**src/rtl/avalon_st_sink.sv**
```systemverilog
// Avalon-ST sink: show-ahead buffer with a registered-ready accept FSM.
// Define AVALON_ST_SINK_SEQ_CHECK_EN to build the sticky sequence-error checker.
module avalon_st_sink #(
    parameter int DATA_W = 8,
    parameter int DEPTH  = 4
) (
    input  logic              clk,
    input  logic              resetn,
    input  logic              in_valid,
    input  logic [DATA_W-1:0] in_data,
    output logic              in_ready,
    input  logic              en,
    output logic              out_valid,
    output logic [DATA_W-1:0] out_data,
    input  logic              out_ready,
    output logic [15:0]       beat_count,
    output logic              seq_error
);

    localparam int PTR_W = $clog2(DEPTH);
    localparam int CNT_W = PTR_W + 1;
    localparam logic [PTR_W-1:0] PTR_ONE  = PTR_W'(1);
    localparam logic [CNT_W-1:0] CNT_ONE  = CNT_W'(1);
    localparam logic [CNT_W-1:0] CNT_FULL = CNT_W'(DEPTH);

    typedef enum logic [1:0] {INIT, ACCEPT, FULL, HOLD} state_t;

    state_t            r_state;
    state_t            w_state_next;
    logic [DATA_W-1:0] r_mem [DEPTH];
    logic [PTR_W-1:0]  r_wr_ptr;
    logic [PTR_W-1:0]  r_rd_ptr;
    logic [CNT_W-1:0]  r_count;
    logic [CNT_W-1:0]  w_count_next;
    logic [15:0]       r_beat_count;
    logic              w_push;
    logic              w_pop;

    // in_ready decodes straight from the state register, so it never depends on this cycle's inputs.
    assign in_ready   = (r_state == ACCEPT);
    assign out_valid  = (r_count != '0);
    assign out_data   = r_mem[r_rd_ptr];
    assign beat_count = r_beat_count;
    assign w_push     = in_valid & in_ready;
    assign w_pop      = out_valid & out_ready;

    // NOTE: every variable written in an always_comb gets a default first, so no path can infer a latch.
    always_comb begin
        w_count_next = r_count;
        case ({w_push, w_pop})
            2'b10:   w_count_next = r_count + CNT_ONE;
            2'b01:   w_count_next = r_count - CNT_ONE;
            default: w_count_next = r_count;
        endcase
    end

    always_comb begin
        w_state_next = r_state;
        if (!en)
            w_state_next = HOLD;
        else if (w_count_next == CNT_FULL)
            w_state_next = FULL;
        else
            w_state_next = ACCEPT;
    end

    // NOTE: sequential state uses non-blocking assignments so every register samples pre-edge values.
    always_ff @(posedge clk or negedge resetn) begin
        if (!resetn) begin
            r_state      <= INIT;
            r_count      <= '0;
            r_wr_ptr     <= '0;
            r_rd_ptr     <= '0;
            r_beat_count <= '0;
        end else begin
            r_state <= w_state_next;
            r_count <= w_count_next;
            if (w_push) begin
                r_wr_ptr     <= r_wr_ptr + PTR_ONE;
                r_beat_count <= r_beat_count + 16'd1;
            end
            if (w_pop)
                r_rd_ptr <= r_rd_ptr + PTR_ONE;
        end
    end

    // NOTE: storage is deliberately left unreset; validity is tracked by r_count alone.
    always_ff @(posedge clk) begin
        if (w_push)
            r_mem[r_wr_ptr] <= in_data;
    end

`ifdef AVALON_ST_SINK_SEQ_CHECK_EN
    localparam logic [DATA_W-1:0] DATA_ONE = DATA_W'(1);

    logic              r_seen;
    logic [DATA_W-1:0] r_expected;
    logic              r_seq_error;

    always_ff @(posedge clk or negedge resetn) begin
        if (!resetn) begin
            r_seen      <= 1'b0;
            r_expected  <= '0;
            r_seq_error <= 1'b0;
        end else if (w_push) begin
            r_seen     <= 1'b1;
            r_expected <= in_data + DATA_ONE;
            if (r_seen && (in_data != r_expected))
                r_seq_error <= 1'b1;
        end
    end

    assign seq_error = r_seq_error;
`else
    assign seq_error = 1'b0;
`endif

endmodule
```
**config.mk**
```make
export PLATFORM = asap7
export DESIGN_NAME = avalon_st_sink
export DESIGN_NICKNAME = d
export VERILOG_FILES = /design/src/rtl/avalon_st_sink.sv
export SDC_FILE = /design/constraint.sdc
export NUM_CORES = 1
export LEC_CHECK = 0
export ABC_CLOCK_PERIOD_IN_PS = 440
export BUFFER_PORTS_ARGS = -buffer_cell BUFx2_ASAP7_75t_R
export CORE_UTILIZATION = 58
export CORNER = TC
export DETAILED_ROUTE_END_ITERATION = 7
export PLACE_DENSITY = 0.81
export SYNTH_ARGS = -nofsm -noshare
export SYNTH_HDL_FRONTEND = slang
export SYNTH_SLANG_ARGS = --single-unit
```
**constraint.sdc**
```tcl
# times in ps, capacitances in fF
create_clock -name clk -period 440 [get_ports clk]
set_input_delay 44 -clock clk [delete_from_list [all_inputs] [get_ports clk]]
set_output_delay 44 -clock clk [all_outputs]
set_load 1 [all_outputs]
```
=== Word level (Yosys, flattened, before mapping) ===
Memory sizes are Yosys's and may differ from the RTL's.
Cells that the tools add are included.

* Register bits after elaboration: 25
* Bits in writable memories: 32
* Memories kept: 1

* Add/subtract/negate cells: 5
* Equality and inequality tests: 4
* Multiplexer cells: 5
* Bitwise logic cells: 2
* Reductions and logical operators: 1

{| class="wikitable"
|+ Memories
! memory !! words !! width !! rd ports !! clocked after memory_dff !! wr ports !! RTL line !! text
|-
| r_mem || 4 || 8 || 1 || 0 || 1 || 30 || <nowiki>logic [DATA_W-1:0] r_mem [DEPTH];</nowiki>
|}

{| class="wikitable"
|+ Operators with widths
! cell !! number
|-
| 16-bit by 1-bit adder with 16-bit output, second input constant || 1
|-
| 3-bit one-hot mux with 2 select lines || 1
|-
| 2-bit by 1-bit adder with 2-bit output, second input constant || 2
|-
| 2-bit by 1-bit equality test with 1-bit output, second input constant || 2
|-
| 2-bit two-way mux || 2
|-
| 3-bit by 1-bit adder with 3-bit output, second input constant || 1
|-
| 3-bit equality test, second input constant || 1
|-
| 3-bit nonzero test || 1
|-
| 3-bit by 1-bit subtractor with 3-bit output, second input constant || 1
|-
| 1-bit bitwise AND || 2
|-
| 2-bit equality test, second input constant || 1
|-
| 1-bit two-way mux || 2
|}

=== Longest topological paths before layout ===
Gate-level depths: netlist of the first run.

* Depth after elaboration: 7
* Mapped depth: 11
* Gate-level depth less buffers: 9

=== Least setup slack after synthesis of the first run ===
OpenSTA, ideal clock, no wires.

* Path kind: register to register
* Start point: reg r_state[0]
* End point: reg r_state[1]
* Setup time: 8.7 ps
* Arrival: 372.6 ps
* Slack: 58.7 ps
* Cell stages (with the launch flop): 12
* Path buffers: 2
* Cell sequence: DFFASRHQNx1 > INVx1 > AND3x1 > BUFx2 > BUFx2 > OR2x2 > FAx1 > XNOR2x2 > AO21x1 > AND2x2 > OA21x2 > OR3x1

* Cells in the longest elaborated chain, start to end: 7
* Elaborated cells on any way between the ends: 8

{| class="wikitable"
|+ Ends and longest elaborated chain
! what !! RTL line !! text
|-
| from (decl) || 28 || <nowiki>state_t r_state;</nowiki>
|-
| from (signal assigned) || 76 || <nowiki>r_state <= w_state_next;</nowiki>
|-
| 2-bit by 1-bit equality test with 1-bit output * || 40 || <nowiki>assign in_ready = (r_state == ACCEPT);</nowiki>
|-
| 1-bit bitwise AND * || 44 || <nowiki>assign w_push = in_valid & in_ready;</nowiki>
|-
| 2-bit by 1-bit equality test with 1-bit output / 2-bit equality test (equally long branches) || 50 || <nowiki>case ({w_push, w_pop})</nowiki>
|-
| 3-bit one-hot mux with 2 select lines * || 50 ||
|-
| 3-bit equality test * || 61 || <nowiki>else if (w_count_next == CNT_FULL)</nowiki>
|-
| 2-bit two-way mux * || 61 ||
|-
| 2-bit two-way mux * || 59 || <nowiki>if (!en)</nowiki>
|-
| net w_state_next[1] || 29 || <nowiki>state_t w_state_next;</nowiki>
|}

Mark *: on every way through the listed nets, which the timed path passes. The rest lies on a longest branch.
A chain may end at the register's enable or synchronous reset.

=== Worst setup path in the final report of the first run ===
* Start point: reg r_count[2]
* End point: reg r_state[1]

* Cells in the longest elaborated chain, start to end: 7
* Elaborated cells on any way between the ends: 10

{| class="wikitable"
|+ Ends and longest elaborated chain
! what !! RTL line !! text
|-
| from (decl) || 33 || <nowiki>logic [CNT_W-1:0] r_count;</nowiki>
|-
| from (signal assigned) || 77 || <nowiki>r_count <= w_count_next;</nowiki>
|-
| 3-bit nonzero test || 41 || <nowiki>assign out_valid = (r_count != '0);</nowiki>
|-
| 1-bit bitwise AND || 45 || <nowiki>assign w_pop = out_valid & out_ready;</nowiki>
|-
| 2-bit by 1-bit equality test with 1-bit output / 2-bit equality test (equally long branches) || 50 ||
|-
| 3-bit one-hot mux with 2 select lines * || 50 ||
|-
| 3-bit equality test * || 61 ||
|-
| 2-bit two-way mux * || 61 ||
|-
| 2-bit two-way mux * || 59 ||
|-
| net w_state_next[1] || 29 ||
|}

Marked as above.

==> metrics.yaml, run 1 <==
sta:
  tightest_slew_ps: 149
  post-route-min-period_ps: 378
  max_freq_mhz: 2650
  skew_ps: 5.67
  setup_viol: 0
  slew_violations: 0
  maxSlewHeadroom_pct: 53.4
  tns_ps: 0
  rsz0062_at_grt: "false"
  hold_viol: 0
  timing.final.crit_share_pct: 85.8
run_status:
  status: "complete, no violations"
setup_path:
  r2r-end: "r_state[1]$_DFF_PN0_"
  start_kind: "flop"
  startpoint: "r_count[2]$_DFF_PN0_"
  critPathMaxFanout: 7
  arrival_ps: 436
  crit_required_ps: 498
  rrSetupSlack_ps: 62
  critPathKind: "reg2reg"
  crit_path_end_kind: "flop"
  r2r_cells: 9
  crit_path_end: "r_state[1]$_DFF_PN0_"
  r2r-start: "r_count[2]$_DFF_PN0_"
layout:
  final_cells: 428
  drive_gt1_share_pct: 32.3
  n_antenna_cell: 0
  fin_nets: 378
  syn_to_final_growth_pct: 16.7
pwr:
  vdd_drop_max_uv: 4990
  cellPowerDensity_nw_per_um2: 17300
  p_leak_nw: 32.9
placement:
  hpwl_um: 468
  portBuffers: 38
  placedCellCount: 411
  gp_congestion: 0.529
synthesis:
  ys_warn_count: 1
  yosysSeqAreaShare_pct: 46.6
  syn-cell-area_um2: 40.4
  synth.largest_area_cell: "DFFASRHQNx1"
  synth_area_leaders: "DFFASRHQNx1 23%, DFFHQNx1 23%, AO21x1 8.0%, NAND2x1 5.8%, XNOR2x2 5.6%"
  yosysUniqueCellTypes: 26
  ys_seq_elements: 57
  avgSynthCellArea_um2: 0.135
  yosys.area.top_type_share_pct: 23.5
  syn_inst: 300
clock_tree:
  cts_setup_buffers: 0
  clk-insertion-delay-late_ps: 61
  ctsResizeCount: 0
  tritoncts_num_sinks: 57
  cts-htree-levels: 3
  hold_buffers: 2
  cts_buffers: 9
  cts_tree: "built"
  clockBufferDepth: 2
  cts_root_buf: "BUFx2"
  cts.clk_slew.worst_paths_ps: 30
route:
  drtIter0Drc: 58
  wl_per_cell_um: 1.57
  routed_wl_um: 673
  vias: 2783
  via_per_inst: 6.50
  drc: 0
  dr.pass1.iters: 4
  ant_nets: 0
die:
  die_w_um: 10.3
  dieArea_um2: 107
  die_h_um: 10.3
  start_util_pct: 60.0
  num_rows: 30
  core_area_um2: 67.4
  io_pins: 40
global_routing:
  grt_pass1_vias: 2495
  grt_use_total_pct: 8.02
  grt_max_degree: 33
  grt_overflow_total: 0
  grt_pass1_wl_um: 1110
run:
  drv_cap: 0
min_path:
  hold_path_class: "in2reg"
==> synth_stat cells <==
library cell   n
NOR2x1        17
OA21x2        21
AND4x1        10
OAI21x1        5
DFFASRHQNx1   25
OR3x1         12
FAx1           1
AND2x2         8
BUFx2         15
OR4x1          3
INVx2          1
AO21x1        37
INVx1         42
AND3x1         5
TIEHIx1        1
OR2x2          5
AND5x1         1
XNOR2x2       14
XOR2x2         2
NOR3x1         1
TIELOx1        1
OA211x2        9
XNOR2x1        1
OR5x1          4
DFFHQNx1      32
NAND2x1       27
==> area by class of cell <==
class	count	area, µm²
clock buffers	15	1.79
fillers	370	20.2
inverters	43	1.90
multi-input cells	183	18.5
flip-flops and latches	57	18.8
well taps	60	1.75
tie cells	26	1.14
repair buffers	44	3.27
==> critical path, stage by stage, from the launching register on <==
cell and delay (ps):
DFFASRHQNx1 80, AND3x1 32, OR2x2 32, OR2x2 27, FAx1 58, XNOR2x2 52
AO21x1 21, AND2x2 19, OA21x2 25, OR3x1 29
==> state kept, by name, summed over array words and instances (netlist names) <==
name and count:
r_count 3, r_state 2, r_wr_ptr 2, r_mem 32, beat_count 16, r_rd_ptr 2
==> layer usage <==
| layer | global-route usage, % | wire length, µm | vias to the layer above | share of wire (%) |
|---|---|---|---|---|
| M7 | 0 | 0 | - | 0 |
| M6 | 0 | 0 | 0 | 0 |
| M5 | 3.95 | 32 | 0 | 4.8 |
| M4 | 2.19 | 58 | 41 | 8.6 |
| M3 | 15.8 | 334 | 187 | 50 |
| M2 | 17.4 | 248 | 1474 | 37 |
| M1 | - | - | 1081 | - |
==> cells in the final DEF, fill, tap and decap left out <==
cell type / Yosys / layout
OA211x2: 9 / 9
OR3x1: 12 / 12
FAx1: 1 / 1
OAI21x1: 5 / 5
INVx2: 1 / 1
BUFx2: 15 / 50
AND2x2: 8 / 8
NOR2x1: 17 / 17
XNOR2x1: 1 / 1
TIELOx1: 1 / 1
BUFx4: 0 / 1
OR4x1: 3 / 3
AND3x1: 5 / 5
NOR3x1: 1 / 1
XNOR2x2: 14 / 14
DFFASRHQNx1: 25 / 25
AND5x1: 1 / 1
OR5x1: 4 / 4
OA21x2: 21 / 21
BUFx10: 0 / 2
NAND2x1: 27 / 27
BUFx4f: 0 / 1
BUFx24: 0 / 1
INVx1: 42 / 42
BUFx3: 0 / 4
AND4x1: 10 / 10
TIEHIx1: 1 / 25
DFFHQNx1: 32 / 32
XOR2x2: 2 / 2
AO21x1: 37 / 37
OR2x2: 5 / 5
==> worst min path at each step <==
stage	cells past startpoint	endpoint	from	slack, ps
final	2	r_mem[0][3]$_DFFE_PP_	in_data[3]	5
after global routing	2	r_mem[0][5]$_DFFE_PP_	in_data[5]	0.08
after CTS	3	r_state[0]$_DFF_PN0_	en	3
after detailed placement	2	r_state[0]$_DFF_PN0_	en	58
after global placement	2	r_state[0]$_DFF_PN0_	en	57
after floorplan	0	beat_count[0]$_DFFE_PN0P_	resetn	23
==> per-stage QoR <==
| step | utilization [%] | setup WS (ps) | area, µm² | hold slack (ps) | total power, mW |
|---|---|---|---|---|---|
| 2_1_floorplan | - | 58.7 | 41.4 | 22.8 | 0.622 |
| 4_1_cts | 70.0 | 63.8 | 47.2 | 3.33 | 0.816 |
| 5_1_grt | 70.0 | 56.0 | 47.2 | 0.0760 | 0.843 |
| 3_3_place_gp | 67.1 | 72.8 | 45.2 | 56.9 | 0.688 |
| 6_report | 70.0 | 62.3 | 47.2 | 4.56 | 0.814 |
| 3_5_place_dp | 67.1 | 65.4 | 45.2 | 57.8 | 0.693 |
==> power breakdown <==
part	internal [mW]	switching (mW)	leakage (nW)
logic	0.204	0.162	18.8
clock network	0.0720	0.0546	2.27
registers	0.264	0.0576	11.8
total	0.540	0.274	32.9
==> cell families (layout without fill, tap and decap cells) <==
logic type                 count (synthesis)  after routing  synth area share [%]
and+or+nand+nor                           93             93                  21.2
xor gates and xnor gates                  17             17                  6.79
buffers and inverters                     58            102                  7.40
other                                      2             26                 0.217
AOI/OAI and AO/OA                         72             72                  17.4
DFF                                       57             57                  46.6
adders and majority gates                  1              1                 0.505
(Power assumes the default switching activity.)
==> run 2, diff against run 1 <==
--- a/config.mk
+++ b/config.mk
@@ -10,7 +10,7 @@
 export CORE_UTILIZATION = 58
 export CORNER = TC
 export DETAILED_ROUTE_END_ITERATION = 7
-export PLACE_DENSITY = 0.81
+export PLACE_DENSITY = 0.79
 export SYNTH_ARGS = -nofsm -noshare
 export SYNTH_HDL_FRONTEND = slang
 export SYNTH_SLANG_ARGS = --single-unit
==> metrics.yaml, run 2 (same netlist as run 1, synthesis figures left out) <==
global_routing:
  grt_use_total_pct: 7.98  # -0.039 points
  grt_pass1_wl_um: 1110  # +0.45%
  grt_max_degree: 33  # unchanged
  grt_pass1_vias: 2550  # +2.2%
  grt_overflow_total: 0  # unchanged
run_status:
  status: "complete, no violations"
clock_tree:
  cts_buffers: 9  # unchanged
  cts_setup_buffers: 0  # unchanged
  clockBufferDepth: 2  # unchanged
  cts.clk_slew.worst_paths_ps: 29  # about the same
  cts_tree: "built"
  tritoncts_num_sinks: 57  # unchanged
  cts-htree-levels: 3  # unchanged
  cts_root_buf: "BUFx2"
  clk-insertion-delay-late_ps: 61  # about the same
setup_path:
  cp_num_buf_inv: 0  # unchanged
  cp_common_cell: "OR2x2"
  arrival_ps: 436  # about the same
  slowest_delay_ps: 81  # about the same
  start_kind: "flop"
  crit_required_ps: 499  # about the same
  r2r_cells: 9  # unchanged
  path_depth: 9  # unchanged
  crit_path_end_kind: "flop"
  crit_path_cell_trace: "AND3x1 > OR2x2 > OR2x2 > FAx1 > XNOR2x2 > AO21x1 > AND2x2 > OA21x2 > OR3x1"
  crit_family: "simple AND/OR/NAND/NOR gates"
  critPathMaxFanout: 7  # unchanged
  crit_slowest_cell: "DFFASRHQNx1"
  critPathKind: "reg2reg"
route:
  wl_per_cell_um: 1.55  # -1.6%
  drc: 0  # unchanged
  routed_wl_um: 665  # -1.2%
  ant_nets: 0  # unchanged
  dr.pass1.iters: 4  # unchanged
  vias: 2700  # -3.0%
  wl_m4_um: 51  # -12%
  via_per_inst: 6.28  # -3.4%
  wl_m2_um: 256  # +3.2%
  m3_length_um: 316  # -5.4%
  drtIter0Drc: 50  # -14%
sta:
  setup_viol: 0  # unchanged
  skew_ps: 5.01  # -0.657 ps
  max_freq_mhz: 2650  # about the same
  tns_ps: 0  # unchanged
  tightest_slew_ps: 150  # +0.997 ps
  slew_violations: 0  # unchanged
  maxSlewHeadroom_pct: 53.1  # -0.31 points
  post-route-min-period_ps: 377  # -0.266 ps
  rsz0062_at_grt: "false"
  timing.final.crit_share_pct: 85.8  # about the same
  hold_viol: 0  # unchanged
pwr:
  p_int_mw: 0.517  # -4.2%
  vdd_drop_max_uv: 4180  # -16%
  p_leak_nw: 32.4  # -1.7%
  p_switching_mw: 0.274  # -0.19%
  pwr-share-seq_pct: 40.6  # +1.1 points
  cellPowerDensity_nw_per_um2: 16900  # -2.3%
  clockPowerShare_pct: 13.1  # -2.5 points
  switching_share_pct: 34.6  # +0.92 points
  combPwrFrac_pct: 46.3  # +1.4 points
die:
  num_rows: 30  # unchanged
  core_area_um2: 67.4  # unchanged
  die_h_um: 10.3  # unchanged
  io_pins: 40  # unchanged
  start_util_pct: 60.0  # unchanged
  die_w_um: 10.3  # unchanged
  dieArea_um2: 107  # unchanged
layout:
  largest_register_ff_count: 32  # unchanged
  final_cells: 430  # +0.47%
  top_register: "r_mem"
  layout_commonest_cell: "BUFx2"
  layout_common_cells: "52 x BUFx2, 42 x INVx1, 37 x AO21x1"
  n_antenna_cell: 0  # unchanged
  syn_to_final_growth_pct: 16.1
  fin_nets: 379  # +0.26%
  drive_gt1_share_pct: 32.7  # +0.37 points
  n_fill_cell: 371  # +0.27%
placement:
  placedCellCount: 411  # unchanged
  hpwl_um: 463  # -1.1%
  gp_congestion: 0.512  # -3.2%
  portBuffers: 38  # unchanged
min_path:
  hold_depth: 2  # unchanged
  hold_path_class: "in2reg"
run:
  drv_cap: 0  # unchanged
-- run 2: cell count changes in the layout (fill, tap and decap cells not counted), sizes merged --
cell  delta
INV      +2
-- run 2: what timing repair did --
item | 4_1_cts | 5_1_grt
hold buffers | 2 | 1
endpoints found under the hold margin | 26 | 1
resized for setup | 0 | 0
-- run 2: final timing paths --
check / from / end / slack, ps
setup reg to reg: r_count[2]$_DFF_PN0_ / r_state[1]$_DFF_PN0_ / 63
min in group asynchronous: resetn / r_state[1]$_DFF_PN0_ / 10
hold / removal: in_data[4] / r_mem[0][4]$_DFFE_PP_ / 5
hold reg to reg: r_mem[3][2]$_DFFE_PP_ / r_mem[3][2]$_DFFE_PP_ / 64
setup / recovery: r_count[2]$_DFF_PN0_ / r_state[1]$_DFF_PN0_ / 63
max in group asynchronous: resetn / beat_count[15]$_DFFE_PN0P_ / 399
-- run 2: cell type report --
class                      instances  area (µm²)  share of cell area (%)
clock buffer                      14        1.31                    2.80
clock inverter                     2       0.146                   0.311
inverter                          43        1.90                    4.04
multi-input combinational        183        18.5                    39.5
sequential                        57        18.8                    40.1
tap                               60        1.75                    3.73
tie                               26        1.14                    2.43
timing repair buffer              45        3.34                    7.12
-- run 2: power groups by stage --
| stage | Clock (mW) | Sequential [mW] | Combinational, mW |
|---|---|---|---|
| 2_1_floorplan | 0 | 0.323 | 0.299 |
| 3_3_place_gp | 0 | 0.327 | 0.362 |
| 3_5_place_dp | 0 | 0.328 | 0.366 |
| 4_1_cts | 0.105 | 0.321 | 0.368 |
| 5_1_grt | 0.110 | 0.326 | 0.385 |
| 6_report | 0.104 | 0.321 | 0.366 |
-- run 2: per-layer routing --
| metal | up-vias | track usage, % | share of wire [%] |
|---|---|---|---|
| M7 | - | 0 | 0 |
| M6 | 0 | 0 | 0 |
| M5 | 0 | 4.64 | 5.9 |
| M4 | 34 | 1.71 | 7.7 |
| M3 | 136 | 14.9 | 48 |
| M2 | 1447 | 18.2 | 38 |
| M1 | 1083 | - | - |
-- run 2: per-stage QoR --
stage	setup WS [ps]	hold slack (ps)	total power [mW]	util, %	area [µm²]
2_1_floorplan	58.7	22.8	0.622	-	41.4
3_3_place_gp	73.1	56.9	0.689	67.1	45.2
3_5_place_dp	65.5	57.1	0.694	67.1	45.2
4_1_cts	63.9	0.856	0.794	69.5	46.8
5_1_grt	50.9	0.430	0.821	69.6	46.9
6_report	62.6	5.40	0.791	69.6	46.9
==> run 3, diff against run 2 <==
==> config.mk (replaced) <==
export PLATFORM = asap7
export DESIGN_NAME = avalon_st_sink
export DESIGN_NICKNAME = d
export VERILOG_FILES = /design/src/rtl/avalon_st_sink.sv
export SDC_FILE = /design/constraint.sdc
export NUM_CORES = 1
export LEC_CHECK = 0
export ABC_CLOCK_PERIOD_IN_PS = 467
export BUFFER_PORTS_ARGS = -buffer_cell BUFx2_ASAP7_75t_R
export CORE_UTILIZATION = 60
export CORNER = TC
export DETAILED_ROUTE_END_ITERATION = 7
export PLACE_DENSITY = 0.82
export REMOVE_ABC_BUFFERS = 1
export SYNTH_ARGS = -nofsm -noshare
export SYNTH_HDL_FRONTEND = slang
export SYNTH_SLANG_ARGS = --single-unit
==> constraint.sdc (replaced) <==
# times in ps, capacitances in fF
create_clock -name clk -period 467 [get_ports clk]
set_input_delay 46.7 -clock clk [delete_from_list [all_inputs] [get_ports clk]]
set_output_delay 46.7 -clock clk [all_outputs]
set_load 1 [all_outputs]
==> metrics.yaml, run 3 (same netlist as run 1, synthesis figures left out) <==
run_status:
  status: "complete, no violations"
sta:
  max_freq_mhz: 2550  # -3.6%
  slew_violations: 0  # unchanged
  hold_viol: 0  # unchanged
  tightest_slew_ps: 157  # +7.50 ps
  timing.final.crit_share_pct: 83.8  # -2.0 points
  setup_viol: 0  # unchanged
  holdWs_ps: 7.31  # +1.92 ps
  maxSlewHeadroom_pct: 50.8  # -2.3 points
  tns_ps: 0  # unchanged
  post-route-min-period_ps: 391  # +14.0 ps
  skew_ps: 6.22  # +1.21 ps
  rsz0062_at_grt: "false"
placement:
  gp_congestion: 0.529  # +3.3%
  hpwl_um: 466  # +0.65%
  portBuffers: 38  # unchanged
  placedCellCount: 409  # -0.49%
layout:
  seq_area_um2: 18.8  # unchanged
  drive_gt1_share_pct: 32.2  # -0.55 points
  n_fill_cell: 348  # -6.2%
  n_antenna_cell: 0  # unchanged
  syn_to_final_growth_pct: 15.8
  top_register: "r_mem"
  largest_register_ff_count: 32  # unchanged
  layout_common_cells: "52 x BUFx2, 42 x INVx1, 37 x AO21x1"
  fin_nets: 376  # -0.79%
  multi_input_area_um2: 18.5  # unchanged
  layout_commonest_cell: "BUFx2"
  final_cells: 427  # -0.70%
route:
  m3_length_um: 337  # +6.6%
  ant_nets: 0  # unchanged
  vias: 2761  # +2.3%
  wl_m2_um: 246  # -3.9%
  drtIter0Drc: 42  # -16%
  via_per_inst: 6.47  # +3.0%
  dr.pass1.iters: 2  # -2
  routed_wl_um: 674  # +1.4%
  wl_m4_um: 65  # +27%
  wl_per_cell_um: 1.58  # +2.1%
  drc: 0  # unchanged
setup_path:
  arrival_ps: 449  # +13 ps
  crit_family: "simple AND/OR/NAND/NOR gates"
  cp_common_cell: "OR2x2"
  crit_path_cell_trace: "AND3x1 > OR2x2 > OR2x2 > FAx1 > XNOR2x2 > AO21x1 > AND2x2 > OA21x2 > OR3x1"
  start_kind: "flop"
  critPathMaxFanout: 7  # unchanged
  critPathKind: "reg2reg"
  crit_slowest_cell: "DFFASRHQNx1"
  slowest_delay_ps: 92  # +12 ps
  cp_num_buf_inv: 0  # unchanged
  crit_required_ps: 525  # +26 ps
  crit_path_end_kind: "flop"
clock_tree:
  cts.clk_slew.worst_paths_ps: 31  # about the same
  ctsResizeCount: 0  # unchanged
  cts_root_buf: "BUFx2"
  clk-insertion-delay-late_ps: 61  # about the same
  cts_tree: "built"
  cts-htree-levels: 3  # unchanged
  clockBufferDepth: 2  # unchanged
  tritoncts_num_sinks: 57  # unchanged
  cts_buffers: 9  # unchanged
  cts_setup_buffers: 0  # unchanged
  hold_buffers: 2  # unchanged
global_routing:
  grt_use_total_pct: 8.52  # +0.54 points
  grt_overflow_total: 0  # unchanged
  grt_pass1_wl_um: 1120  # +0.63%
  grt_pass1_vias: 2637  # +3.4%
  grt_max_degree: 26  # -21%
run:
  drv_cap: 0  # unchanged
die:
  die_w_um: 10.2  # -1.4%
  die_h_um: 10.2  # -1.4%
  io_pins: 40  # unchanged
  core_area_um2: 66.0  # -1.9%
  dieArea_um2: 104  # -2.7%
  start_util_pct: 61.1  # +1.2 points
  num_rows: 30  # unchanged
pwr:
  cellPowerDensity_nw_per_um2: 16000  # -5.2%
  vdd_drop_max_uv: 4130  # -1.1%
  p_leak_nw: 32.3  # -0.20%
min_path:
  hold_path_class: "in2reg"
## run 3: changes by cell type in the layout (fill, tap and decap cells not counted)
cell and change:
INVx3 -1, BUFx3 -3, BUFx6f +1, BUFx8 +1, BUFx4 -1
## run 3: final timing paths
kind                                              endpoint  slack (ps)                  start  cells after the start
worst max-delay path                  r_state[1]$_DFF_PN0_          76   r_count[0]$_DFF_PN0_                      9
worst min-delay path                 r_mem[0][2]$_DFFE_PP_           7             in_data[2]                      2
worst max register to register        r_state[1]$_DFF_PN0_          76   r_count[0]$_DFF_PN0_                      9
worst min register to register       r_mem[3][2]$_DFFE_PP_          65  r_mem[3][2]$_DFFE_PP_                      2
max in group asynchronous       beat_count[13]$_DFFE_PN0P_         420                 resetn                      2
min in group asynchronous        beat_count[2]$_DFFE_PN0P_          13                 resetn                      2
## run 3: cell type report
type	instances	share of cell area, %
clock inverters	1	0.156
well taps	60	3.74
flip-flops and latches	57	40.2
clock buffers	15	3.12
tie cells	26	2.43
repair buffers	42	6.73
multi-input cells	183	39.6
inverters	43	4.05
## run 3: power breakdown
| group | total (mW) | switching [mW] | internal, mW |
|---|---|---|---|
| combinational | 0.330 | 0.140 | 0.190 |
| sequential | 0.316 | 0.0676 | 0.249 |
| clock | 0.102 | 0.0507 | 0.0511 |
## run 3: per-stage QoR
step	area (µm²)	total power [mW]	setup WS [ps]	util, %
finish	46.8	0.748	75.6	70.8
global route	46.8	0.775	66.2	70.8
CTS	46.8	0.749	78.3	70.8
detailed placement	45.1	0.651	80.1	68.3
floorplan	40.3	0.577	93.5	-
global placement	45.1	0.645	84.9	68.3
## run 3: metal layers
metal | part of all wire, % | track usage [%] | vias up
M2 | 36 | 18.7 | 1480
M1 | - | - | 1077
M7 | 0 | 0 | -
M4 | 9.6 | 2.76 | 35
M5 | 3.7 | 3.71 | 0
M6 | 0 | 0 | 0
M3 | 50 | 16.7 | 169
